**src/rtl/shared_rand_pkg.sv**
```systemverilog
// Shared constants for the fresh-randomness (Z) producer: LFSR geometry,
// feedback taps, zero-seed substitute and FSM state encoding.
package shared_rand_pkg;

  localparam int LFSR_W = 32;

  // Feedback taps of x^32 + x^22 + x^2 + x + 1 (Fibonacci form)
  localparam int TAP_3 = 31;
  localparam int TAP_2 = 21;
  localparam int TAP_1 = 1;
  localparam int TAP_0 = 0;

  // An all-zero state would lock the LFSR, so a zero seed is replaced by this
  localparam logic [LFSR_W-1:0] ZERO_SEED_SUB = 32'h0000_0001;

  // FSM state encoding
  localparam logic [1:0] SEED_WAIT = 2'd0;
  localparam logic [1:0] WARMUP    = 2'd1;
  localparam logic [1:0] RUN       = 2'd2;

  // Feedback bit of one LFSR step
  function automatic logic lfsr_fb(input logic [LFSR_W-1:0] s);
    return s[TAP_3] ^ s[TAP_2] ^ s[TAP_1] ^ s[TAP_0];
  endfunction

endpackage

```
**src/rtl/lfsr32_step.sv**
```systemverilog
// Combinational STEPS-fold unrolled advance of the 32-bit Fibonacci LFSR.
module lfsr32_step
  import shared_rand_pkg::*;
#(
  parameter int STEPS = 2
) (
  input  logic [LFSR_W-1:0] state_i,
  output logic [LFSR_W-1:0] state_o
);

  logic [LFSR_W-1:0] s;

  // Shift in the feedback bit STEPS times within the same cycle
  always_comb begin
    s = state_i;
    for (int i = 0; i < STEPS; i++) begin
      s = {s[LFSR_W-2:0], lfsr_fb(s)};
    end
    state_o = s;
  end

endmodule

```
**src/rtl/shared_rand_src.sv**
```systemverilog
// Fresh-randomness producer for DOM shared multipliers: seeded LFSR,
// warm-up discard, single-entry valid/ready output register and a
// sticky reseed request after RESEED_PERIOD accepted words.
module shared_rand_src
  import shared_rand_pkg::*;
#(
  parameter int SHARES        = 2,
  parameter int WARMUP_CYCLES = 16,
  parameter int RESEED_PERIOD = 1024
) (
  input  logic                           ClkxCI,
  input  logic                           RstxRI,
  input  logic [31:0]                    SeedxDI,
  input  logic                           SeedValidxSI,
  output logic [SHARES*(SHARES-1)-1:0]   ZxDO,
  output logic                           ZValidxSO,
  input  logic                           ZReadyxSI,
  output logic                           ReseedReqxSO,
  output logic                           BusyxSO
);

  localparam int ZW    = SHARES * (SHARES - 1);
  localparam int CNT_W = (RESEED_PERIOD < 2) ? 1 : $clog2(RESEED_PERIOD + 1);
  localparam logic [CNT_W-1:0] RP_C    = CNT_W'(RESEED_PERIOD);
  localparam logic [7:0]       WU_LAST = 8'(WARMUP_CYCLES - 1);

  logic [1:0]        state_q, state_d;
  logic [LFSR_W-1:0] lfsr_q, lfsr_d, lfsr_adv;
  logic [ZW-1:0]     z_q, z_d;
  logic              zvalid_q, zvalid_d;
  logic [CNT_W-1:0]  wcnt_q, wcnt_d;
  logic [7:0]        wu_cnt_q, wu_cnt_d;
  logic              reseed_q, reseed_d;
  logic              busy_q, busy_d;
  logic              fill_s;
  logic              accept_s;

  lfsr32_step #(.STEPS(ZW)) u_step (
    .state_i (lfsr_q),
    .state_o (lfsr_adv)
  );

  // Next-state logic: seed load has priority over every state
  always_comb begin
    state_d  = state_q;
    lfsr_d   = lfsr_q;
    z_d      = z_q;
    zvalid_d = zvalid_q;
    wcnt_d   = wcnt_q;
    wu_cnt_d = wu_cnt_q;
    reseed_d = reseed_q;
    fill_s   = 1'b0;
    accept_s = 1'b0;

    if (SeedValidxSI) begin
      // A pending word is dropped here even if the consumer is ready
      lfsr_d   = (SeedxDI == 32'h0000_0000) ? ZERO_SEED_SUB : SeedxDI;
      zvalid_d = 1'b0;
      wcnt_d   = '0;
      reseed_d = 1'b0;
      wu_cnt_d = 8'd0;
      state_d  = (WARMUP_CYCLES == 0) ? RUN : WARMUP;
    end else begin
      case (state_q)
        SEED_WAIT: begin
          zvalid_d = 1'b0;
        end
        WARMUP: begin
          lfsr_d = lfsr_adv;
          if (wu_cnt_q == WU_LAST) begin
            state_d  = RUN;
            wu_cnt_d = 8'd0;
          end else begin
            wu_cnt_d = wu_cnt_q + 8'd1;
          end
        end
        RUN: begin
          accept_s = zvalid_q & ZReadyxSI;
          fill_s   = ~zvalid_q | ZReadyxSI;
          if (fill_s) begin
            // The LFSR only moves when a word is actually loaded
            lfsr_d   = lfsr_adv;
            z_d      = lfsr_adv[ZW-1:0];
            zvalid_d = 1'b1;
          end else begin
            lfsr_d   = lfsr_q;
            z_d      = z_q;
            zvalid_d = zvalid_q;
          end
          if (accept_s && (RESEED_PERIOD != 0) && (wcnt_q != RP_C)) begin
            wcnt_d = wcnt_q + CNT_W'(1);
          end else begin
            wcnt_d = wcnt_q;
          end
          if ((RESEED_PERIOD != 0) && (wcnt_d == RP_C)) begin
            reseed_d = 1'b1;
          end else begin
            reseed_d = reseed_q;
          end
        end
        default: begin
          state_d  = SEED_WAIT;
          zvalid_d = 1'b0;
        end
      endcase
    end

    busy_d = (state_d != RUN);
  end

  // State, LFSR, counters and output register
  always_ff @(posedge ClkxCI or posedge RstxRI) begin
    if (RstxRI) begin
      state_q  <= SEED_WAIT;
      lfsr_q   <= ZERO_SEED_SUB;
      z_q      <= '0;
      zvalid_q <= 1'b0;
      wcnt_q   <= '0;
      wu_cnt_q <= 8'd0;
      reseed_q <= 1'b0;
      busy_q   <= 1'b1;
    end else begin
      state_q  <= state_d;
      lfsr_q   <= lfsr_d;
      z_q      <= z_d;
      zvalid_q <= zvalid_d;
      wcnt_q   <= wcnt_d;
      wu_cnt_q <= wu_cnt_d;
      reseed_q <= reseed_d;
      busy_q   <= busy_d;
    end
  end

  assign ZxDO         = z_q;
  assign ZValidxSO    = zvalid_q;
  assign ReseedReqxSO = reseed_q;
  assign BusyxSO      = busy_q;

endmodule

```
**config.mk**
```make
export PLATFORM = asap7
export DESIGN_NAME = shared_rand_src
export DESIGN_NICKNAME = d
export VERILOG_FILES = /design/src/rtl/shared_rand_pkg.sv /design/src/rtl/lfsr32_step.sv /design/src/rtl/shared_rand_src.sv
export SDC_FILE = /design/constraint.sdc
export NUM_CORES = 1
export LEC_CHECK = 0
export BUFFER_PORTS_ARGS = -buffer_cell BUFx3_ASAP7_75t_R
export CORE_MARGIN = 1
export CORE_UTILIZATION = 37
export CORNER = WC
export DETAILED_ROUTE_END_ITERATION = 10
export GPL_TIMING_DRIVEN = 1
export SLEW_MARGIN = 20
export SYNTH_ARGS = -nofsm -noshare
export SYNTH_HDL_FRONTEND = slang
export SYNTH_SLANG_ARGS = --single-unit
```
**constraint.sdc**
```tcl
# times in ps, capacitances in fF
create_clock -name ClkxCI -period 510 [get_ports ClkxCI]
set_clock_uncertainty 5 [all_clocks]
set_input_delay 102 -clock ClkxCI [delete_from_list [all_inputs] [get_ports ClkxCI]]
set_output_delay 102 -clock ClkxCI [all_outputs]
set_load 5 [all_outputs]
```
* Word-level counts from Yosys, hierarchy flattened
Index checks and enable logic that the tools add are counted.
Storage, ports and cells: register bits 58, input bits 36, output and inout bits 5, logic and storage cells 61
Operators by class: add/sub/neg operators 2, eq/ne operators 8, multiplexer cells 21, bitwise operators 10, reduce and logical (&&, ||, !) cells 12
Operators with widths (number):
- 32-bit two-way mux | 3
- 32-bit case mux with 2 select lines | 1
- 11-bit two-way mux | 5
- 32-bit zero test | 1
- 8-bit two-way mux | 3
- 11-bit by 1-bit adder with 11-bit output (second input constant) | 1
- 11-bit == test (second input constant) | 1
- 11-bit != test (second input constant) | 1
- 8-bit by 1-bit adder with 8-bit output (second input constant) | 1
- 8-bit by 4-bit == test with 1-bit output (second input constant) | 1
- 2-bit AND reduction | 3
- 2-bit nonzero test | 3
- 1-bit XOR | 6
- 1-bit two-way mux | 5
- 2-bit two-way mux | 2
- 2-bit != test (second input constant) | 2
- 2-bit case mux with 2 select lines | 1
- 3-bit != test (second input constant) | 1
- 3-bit AND reduction | 1
- 3-bit nonzero test | 1
- 2-bit by 1-bit == test with 1-bit output (second input constant) | 1
- 2-bit == test (second input constant) | 1
- 2-bit zero test | 1
- 1-bit NOT | 2
- other kinds (5) | 5

* Depth between registers and ports, before layout
Gate-level depths: netlist of run 1.
word-level depth 9, gate-level depth with buffers 7, gate-level depth less buffers 5

* Modules after synthesis
Synthesis of run 1 repeated with hierarchy kept, for this count alone.
Unflattened totals: cell total of the unflattened synthesis 381, area, all modules 49.718 sq um
Modules (own cells, without submodules):
- shared_rand_src | instances 1, cells each 346, area an instance 46.671 sq um, sequential area each 21.987 sq um
- lfsr32_step | instances 1, cells each 35, area an instance 3.047 sq um, sequential area each 0.000 sq um

* Least setup slack after synthesis of run 1
No wires, ideal clock.
kind flip-flop to flip-flop, start point reg wcnt_q[0], end point reg wcnt_q[6], library setup time 33.3 ps, data arrival time 410.6 ps, required time 471.7 ps, path slack 61.1 ps, stages on the path, launching flop included 6, path buffers 0, clock period less this slack 448.9 ps, cells stage by stage DFFASRHQNx1 > OR3x1 > OR5x2 > OR4x1 > XOR2x2 > AND2x4
Between the ends: word-level cells in the longest chain between the ends 7, elaborated cells between the ends (all ways) 8, those cells by class 1 x add/sub; 1 x eq/ne; 5 x mux; 1 x reduce/logical
RTL lines:
- from (decl) | line shared_rand_src.sv:31 | logic [CNT_W-1:0] wcnt_q, wcnt_d;
- from (signal assigned) | line shared_rand_src.sv:127 | wcnt_q <= wcnt_d;
- branches (longest 2 deep; another with 11-bit by 1-bit adder with 11-bit output)
- 11-bit two-way mux (*) | line shared_rand_src.sv:90 | if (accept_s && (RESEED_PERIOD != 0) && (wcnt_q != RP_C)) begin
- 11-bit two-way mux (*) | line shared_rand_src.sv:64 | case (state_q)
- 11-bit two-way mux (*) | line shared_rand_src.sv:55 | if (SeedValidxSI) begin
- 11-bit two-way mux (*) | line shared_rand_src.sv:64
- 11-bit two-way mux (*) | line shared_rand_src.sv:55
Every way passes the cells marked *. The select of a mux whose other input is x is not followed. A chain may end at the register's enable or synchronous reset.

* Worst setup path in the final report of run 1
start point reg state_q[0], end point reg lfsr_q[4]
Between the ends: word-level cells in the longest chain between the ends 3, elaborated cells between the ends (all ways) 7, those cells by class 3 x eq/ne; 2 x mux; 2 x reduce/logical
RTL lines:
- from (decl) | line shared_rand_src.sv:27 | logic [1:0] state_q, state_d;
- from (signal assigned) | line shared_rand_src.sv:123 | state_q <= state_d;
- 2-bit == test / 2-bit by 1-bit == test with 1-bit output (equally long branches) | line shared_rand_src.sv:64
- 32-bit case mux with 2 select lines, or another cell as far along | line shared_rand_src.sv:64
- 32-bit two-way mux / 2-bit AND reduction (equally long branches)
- to (signal assigned) | line shared_rand_src.sv:124 | lfsr_q <= lfsr_d;
- to (decl) | line shared_rand_src.sv:28 | logic [LFSR_W-1:0] lfsr_q, lfsr_d, lfsr_adv;
Parallel ways exist; a longest one is shown, timed or not.

==> reports/metrics.yaml, run 1 <==
outcome:
  outcome: "finished clean"
sta:
  fmax_mhz: 2090
  final-hold-violation-count: 0
  tns_ps: 0
  rsz0062_at_grt: "no"
  max_slew.worst_pin.slew_ps: 180
  period_needed_ps: 478
  slew_headroom: 0.436
  holdWs_ps: 37.8
  drv_slew: 0
  post-route-period-util: 0.938
  setup_ws_ps: 31.7
  finalSetupViolCount: 0
critical_path:
  cp_slowest_cell: "DFFASRHQNx1"
  crit_required_ps: 558
  slowest_delay_ps: 121
  critPathLaunchType: "flop"
  r2r_start: "state_q[0]"
  worstPathArrival_ps: 527
  path_common_cell: "OA211x2"
  worstSetupPathType: "reg2reg"
  path_max_fanout: 32
  cp-startpoint: "state_q[0]"
  path_cells: "OA211x2 > OR3x2 > OA211x2 > AOI21x1"
  r2r_setup_slack_ps: 32
  crit_path_end_kind: "flop"
power:
  power_density_nw_per_um2: 4000
  p_leak_nw: 514
  ir_drop_mv: 2.29
  power.total_mw: 0.220
detailed_routing:
  drc: 0
  wl_um: 880
  ant_nets: 0
  drt_iter0_markers: 77
  num_vias: 3130
  wl_per_cell_um: 1.85
  detail_route.first_pass.iterations: 3
  viasPerCell: 6.58
layout:
  layout.nets: 428
  post-route-util: 0.461
  multi_input_area_sq_um: 21.5
  antenna_cells: 0
  drive_gt1_frac: 0.326
  n_fill_cell: 631
  final_area_sq_um: 55.1
  seqCellArea_sq_um: 22.0
  area.growth.synth_to_final_pct: 20.0
  instances_no_fill: 476
placement:
  dp.cells: 461
  placed_cell_area_sq_um: 53.3
  place.gp.congestion: 0.502
  numPortBuffers: 40
  dpl_worst_slack_ps: 38.8
  dp_hpwl_um: 615
yosys:
  ys_warn_count: 1
  synthCells: 295
  ys.flop_type: "DFFASRHQNx1"
  seq_area_frac_synth: 0.479
  async_flop_share: 1.00
  synth_area_sq_um: 45.9
  synth_cell_type_count: 31
  yosys_register_bits: 58
  avgSynthCellArea_sq_um: 0.156
job:
  drv_cap: 0
clocking:
  cts_tree: "done"
  cts_sinks: 58
  cts_setup_buffers: 0
  htreeDepth: 3
  ctsHoldBuffers: 0
  cts_root_buf: "BUFx4"
  clock_path_buffers: 2
  cts_resized: 0
  insertion_delay_ps: 88
  cts_buffers: 9
  clkTransAtPathRegs_ps: 30
floorplan:
  die_y_um: 13.1
  initial_core_util: 0.384
  die_w_um: 13.1
  core-area_sq_um: 120
  io_pins: 41
  num_rows: 40
  die_area_sq_um: 173
global_route:
  grt_pass1_wl_um: 1440
  grt_pass1_vias: 2910
  grt_max_degree: 60
  track_usage: 0.0630
  grt.overflow.total: 0
worst_hold_path:
  hold_path.class: "in2async"
final timing paths:
check                          endpoint  depth (start not counted)
max                           lfsr_q[4]                          4
min reg2reg                  lfsr_q[25]                          1
min                          lfsr_q[22]                          2
max in group asynchronous     lfsr_q[3]                          3
max reg2reg                   lfsr_q[4]                          4
min in group ClkxCI        ReseedReqxSO                          2
cell families (layout without fill, tap and decap cells):
group,after synthesis,in the layout,synth area share
flip-flops,58,58,0.479
AO/OA/AOI/OAI,85,85,0.213
buffers and inverters,34,78,0.0508
other,1,58,0.000953
AND/OR/NAND/NOR,105,105,0.214
XOR/XNOR,12,12,0.0419
Yosys cell counts (all sizes together) (5+ instances only):
master | n | area, sq um
DFFASRHQN | 58 | 22.0
NAND2 | 42 | 3.67
OA211 | 32 | 3.73
AOI21 | 31 | 3.62
BUF | 18 | 1.60
INV | 16 | 0.729
OR4 | 13 | 1.33
OR3 | 12 | 1.06
AND3 | 11 | 0.962
AND2 | 9 | 0.846
AO21 | 7 | 0.612
XNOR2 | 6 | 0.962
XOR2 | 6 | 0.962
OA21 | 5 | 0.510
OAI21 | 5 | 0.583
OR2 | 5 | 0.437
worst max-delay path, delay by kind of cell, from the launching register on:
family,cells,cell delay (ps)
AND/OR/NAND/NOR,1,109
flip-flops,1,121
AO/OA/AOI/OAI,3,204
per-layer routing:
| metal | vias to the layer above | wire, um | GRT usage |
|---|---|---|---|
| M6 | 0 | 0 | 0 |
| M2 | 1789 | 366 | 0.150 |
| M3 | 139 | 417 | 0.117 |
| M1 | 1179 | - | - |
| M4 | 23 | 73 | 0.0258 |
| M5 | 0 | 23 | 0.0172 |
| M7 | - | 0 | 0 |
flip-flops by register name (all words and copies together) (netlist names):
register	flops
ZValidxSO	1
ReseedReqxSO	1
BusyxSO	1
state_q	2
wu_cnt_q	8
ZxDO	2
wcnt_q	11
lfsr_q	32
placed cells by master, fill, tap and decap left out, types with 9 or more instances in the layout:
cell type | synthesis | layout
OR4x1 | 13 | 13
TIEHIx1 | 1 | 58
BUFx4 | 0 | 9
INVx1 | 15 | 14
BUFx3 | 0 | 41
OR3x1 | 11 | 11
NAND2x1 | 42 | 42
AOI21x1 | 31 | 31
OA211x2 | 32 | 32
DFFASRHQNx1 | 58 | 58
AND3x1 | 11 | 11
where the power goes:
group | internal [mW] | switching (mW) | total, mW
registers | 0.0850 | 0.00648 | 0.0916
logic | 0.0242 | 0.0212 | 0.0457
clock network | 0.0462 | 0.0367 | 0.0829
total | 0.155 | 0.0643 | 0.220
final cells by class:
type                            instances  share of cell area
Tie cell                               58              0.0461
Tap cell                               80              0.0424
Multi-Input combinational cell        202               0.391
Clock buffer                           14              0.0299
Inverter                               16              0.0138
Clock inverter                          1             0.00132
Sequential cell                        58               0.399
Timing Repair Buffer                   47              0.0765
No activity file was read; power rests on OpenSTA's default activity.
==> run 2: changes to the inputs <==
--- a/config.mk
+++ b/config.mk
@@ -5,6 +5,7 @@
 export SDC_FILE = /design/constraint.sdc
 export NUM_CORES = 1
 export LEC_CHECK = 0
+export ABC_AREA = 1
 export BUFFER_PORTS_ARGS = -buffer_cell BUFx3_ASAP7_75t_R
 export CORE_MARGIN = 1
 export CORE_UTILIZATION = 37
==> run 2 against run 1 <==
Via count increased by 9.9%; critical path depth rose by 5; maximum frequency rose by 8.5%; sequential power down 2%; final cell count increased by 19%; first-iteration DRC count increased by 47%; wire length is 6.8% higher; register-to-register slack better by 37 ps; worst setup slack improved by 37 ps; combinational power down 19%; critical path type unchanged; critical endpoint is now lfsr_q[27]; largest cell class is now multi-input gates; largest power group is now clock.
==> reports/metrics.yaml, run 2 <==
detailed_routing:
  num_vias: 3441  # was 3130
  wl_per_cell_um: 1.66  # was 1.85 um
  drt_iter0_markers: 113  # was 77
  viasPerCell: 6.08  # was 6.58
  ant_nets: 0  # unchanged
  drc: 0  # unchanged
  detail_route.first_pass.iterations: 2  # was 3
  wl_um: 940  # was 880 um
yosys:
  ys_top_cells_by_area: "DFFASRHQNx1 (42%), NOR2x1 (14%), AO21x1 (11%)"  # was DFFASRHQNx1 (48%), OA211x2 (8.1%), NAND2x1 (8.0%)
  synth_cell_type_count: 32  # was 31
  synthMostInstantiatedCell: "NOR2x1"  # was DFFASRHQNx1
  yosys-top-cells-count: "NOR2x1 (82), AO21x1 (66), DFFASRHQNx1 (58), INVx1 (38), NAND2x1 (17)"  # was DFFASRHQNx1 (58), NAND2x1 (42), OA211x2 (32), AOI21x1 (31), INVx1 (15)
  seq_area_frac_synth: 0.419  # was 0.479
  ys_warn_count: 1  # unchanged
  ys.flop_type: "DFFASRHQNx1"  # unchanged
  async_flop_share: 1.00  # unchanged
  synthCells: 383  # was 295
  synth_area_sq_um: 52.4  # was 45.9 sq um
  yosys_register_bits: 58  # unchanged
  yosysTopAreaCell: "DFFASRHQNx1"  # unchanged
  netlist.area_leader.share: 0.419  # was 0.479
  avgSynthCellArea_sq_um: 0.137  # was 0.156 sq um
floorplan:
  initial_core_util: 0.382  # was 0.384
  die_area_sq_um: 193  # was 173 sq um
  die_y_um: 13.9  # was 13.1 um
  io_pins: 41  # unchanged
  num_rows: 43  # was 40
  die_w_um: 13.9  # was 13.1 um
  core-area_sq_um: 137  # was 120 sq um
critical_path:
  rr_worst_depth: 9  # was 4
  crit_path_end_kind: "flop"  # unchanged
  r2r_start: "state_q[1]"  # was state_q[0]
  worstPathArrival_ps: 497  # was 527 ps
  r2r_setup_slack_ps: 69  # was 32 ps
  path_max_fanout: 22  # was 32
  critPathLaunchType: "flop"  # unchanged
  r2r_end: "lfsr_q[27]"  # was lfsr_q[4]
  worstSetupPathType: "reg2reg"  # unchanged
  crit_required_ps: 566  # was 558 ps
power:
  power_density_nw_per_um2: 3550  # was 4000 nW/um^2
  p_leak_nw: 616  # was 514 nW
  ir_drop_mv: 1.34  # was 2.29 mV
  power.total_mw: 0.219  # was 0.220 mW
placement:
  place.gp.congestion: 0.547  # was 0.502
  numPortBuffers: 40  # unchanged
  dp_hpwl_um: 679  # was 615 um
sta:
  finalSetupViolCount: 0  # unchanged
  period_needed_ps: 441  # was 478 ps
  fmax_mhz: 2270  # was 2090 MHz
  tns_ps: 0  # unchanged
  rsz0062_at_grt: "no"  # unchanged
  post-route-period-util: 0.864  # was 0.938
  final-hold-violation-count: 0  # unchanged
  slew_headroom: 0.316  # was 0.436
  drv_slew: 0  # unchanged
  holdWs_ps: 38.3  # was 37.8 ps
  max_slew.worst_pin.slew_ps: 219  # was 180 ps
layout:
  largestRegisters: "lfsr_q (32), wcnt_q (11), wu_cnt_q (8)"  # unchanged
  n_fill_cell: 740  # was 631
  largest_register_ff_count: 32  # unchanged
  area.growth.synth_to_final_pct: 17.7  # was 20.0%
  final_cell_mix: "NOR2x1 (82), AO21x1 (66), DFFASRHQNx1 (58), TIEHIx1 (58), BUFx3 (40)"  # was DFFASRHQNx1 (58), TIEHIx1 (58), NAND2x1 (42)
  drive_gt1_frac: 0.217  # was 0.326
  antenna_cells: 0  # unchanged
  layout.nets: 511  # was 428
  largest-register: "lfsr_q"  # unchanged
  final_common_cell: "NOR2x1"
global_route:
  grt.overflow.total: 0  # unchanged
  grt_max_degree: 65  # was 60
  track_usage: 0.0623  # was 0.0630
  grt_pass1_vias: 3231  # was 2910
  grt_pass1_wl_um: 1550  # was 1440 um
clocking:
  insertion_delay_ps: 90  # was 88 ps
  cts_root_buf: "BUFx4"  # unchanged
  htreeDepth: 3  # unchanged
  ctsHoldBuffers: 0  # unchanged
  cts_sinks: 58  # unchanged
  cts_buffers: 9  # unchanged
  cts_resized: 0  # unchanged
  clkTransAtPathRegs_ps: 30  # about the same
  cts_setup_buffers: 0  # unchanged
  cts_tree: "done"  # unchanged
  clock_path_buffers: 2  # unchanged
worst_hold_path:
  hold_path.class: "in2reg"  # was in2async
  whs_endpoint: "lfsr_q[1]"
  min_from: "SeedxDI[1]"
  worstHoldPathCells: 3
outcome:
  outcome: "finished clean"  # unchanged
job:
  drv_cap: 0  # unchanged
==> run 2: cells by family after synthesis <==
family | count (synthesis) | share of synthesized area
compound gates | 110 | 0.211
other cells | 1 | 0.000834
xor+xnor | 7 | 0.0214
simple gates | 141 | 0.271
buf+inv | 66 | 0.0762
flops | 58 | 0.419
==> run 2: worst max path at each step <==
stage,startpoint,end,depth (start not counted)
finish,state_q[1],lfsr_q[27],9
global route,state_q[1],lfsr_q[27],9
CTS,state_q[1],lfsr_q[26],9
detailed placement,state_q[1],lfsr_q[30],9
global placement,state_q[1],lfsr_q[28],9
floorplan,RstxRI,BusyxSO,1
==> run 2: worst max-delay path: stages, from the launching register on <==
cell and delay [ps]:
DFFASRHQNx1 106, INVx1 28, NOR2x1 31, NOR2x1 41, INVx2 22, NOR2x2 24, INVx4 37, BUFx5 68
NOR2x1 20, AO21x1 26
==> run 2: power breakdown <==
| group | internal [mW] | switching, mW | total, mW |
|---|---|---|---|
| clock | 0.0558 | 0.0368 | 0.0926 |
| sequential | 0.0831 | 0.00653 | 0.0898 |
| combinational | 0.0184 | 0.0181 | 0.0370 |
==> run 2: layout make-up <==
type	count	area [sq um]	share of cell area
well taps	86	2.51	0.0406
inverters	45	2.16	0.0350
repair buffers	45	4.13	0.0669
clock buffers	16	2.00	0.0324
tie cells	58	2.54	0.0411
multi-input cells	258	26.4	0.428
flip-flops and latches	58	22.0	0.356
==> run 2: metal layers <==
| layer | track usage | wire length [um] | vias up |
|---|---|---|---|
| M1 | - | - | 1375 |
| M3 | 0.115 | 445 | 122 |
| M7 | 0 | 0 | - |
| M6 | 0 | 0 | 0 |
| M4 | 0.0271 | 64 | 34 |
| M5 | 0.0201 | 30 | 0 |
| M2 | 0.145 | 399 | 1910 |
==> run 2: metrics by stage <==
stage	cell area (sq um)	utilization	instances	setup WS, ps
after global placement	59.7	0.435	550	83.0
after detailed placement	59.7	0.435	550	73.2
after CTS	61.7	0.449	566	70.4
final	61.7	0.449	566	69.2
after floorplan	54.9	-	440	44.5
after global routing	61.7	0.449	566	45.7
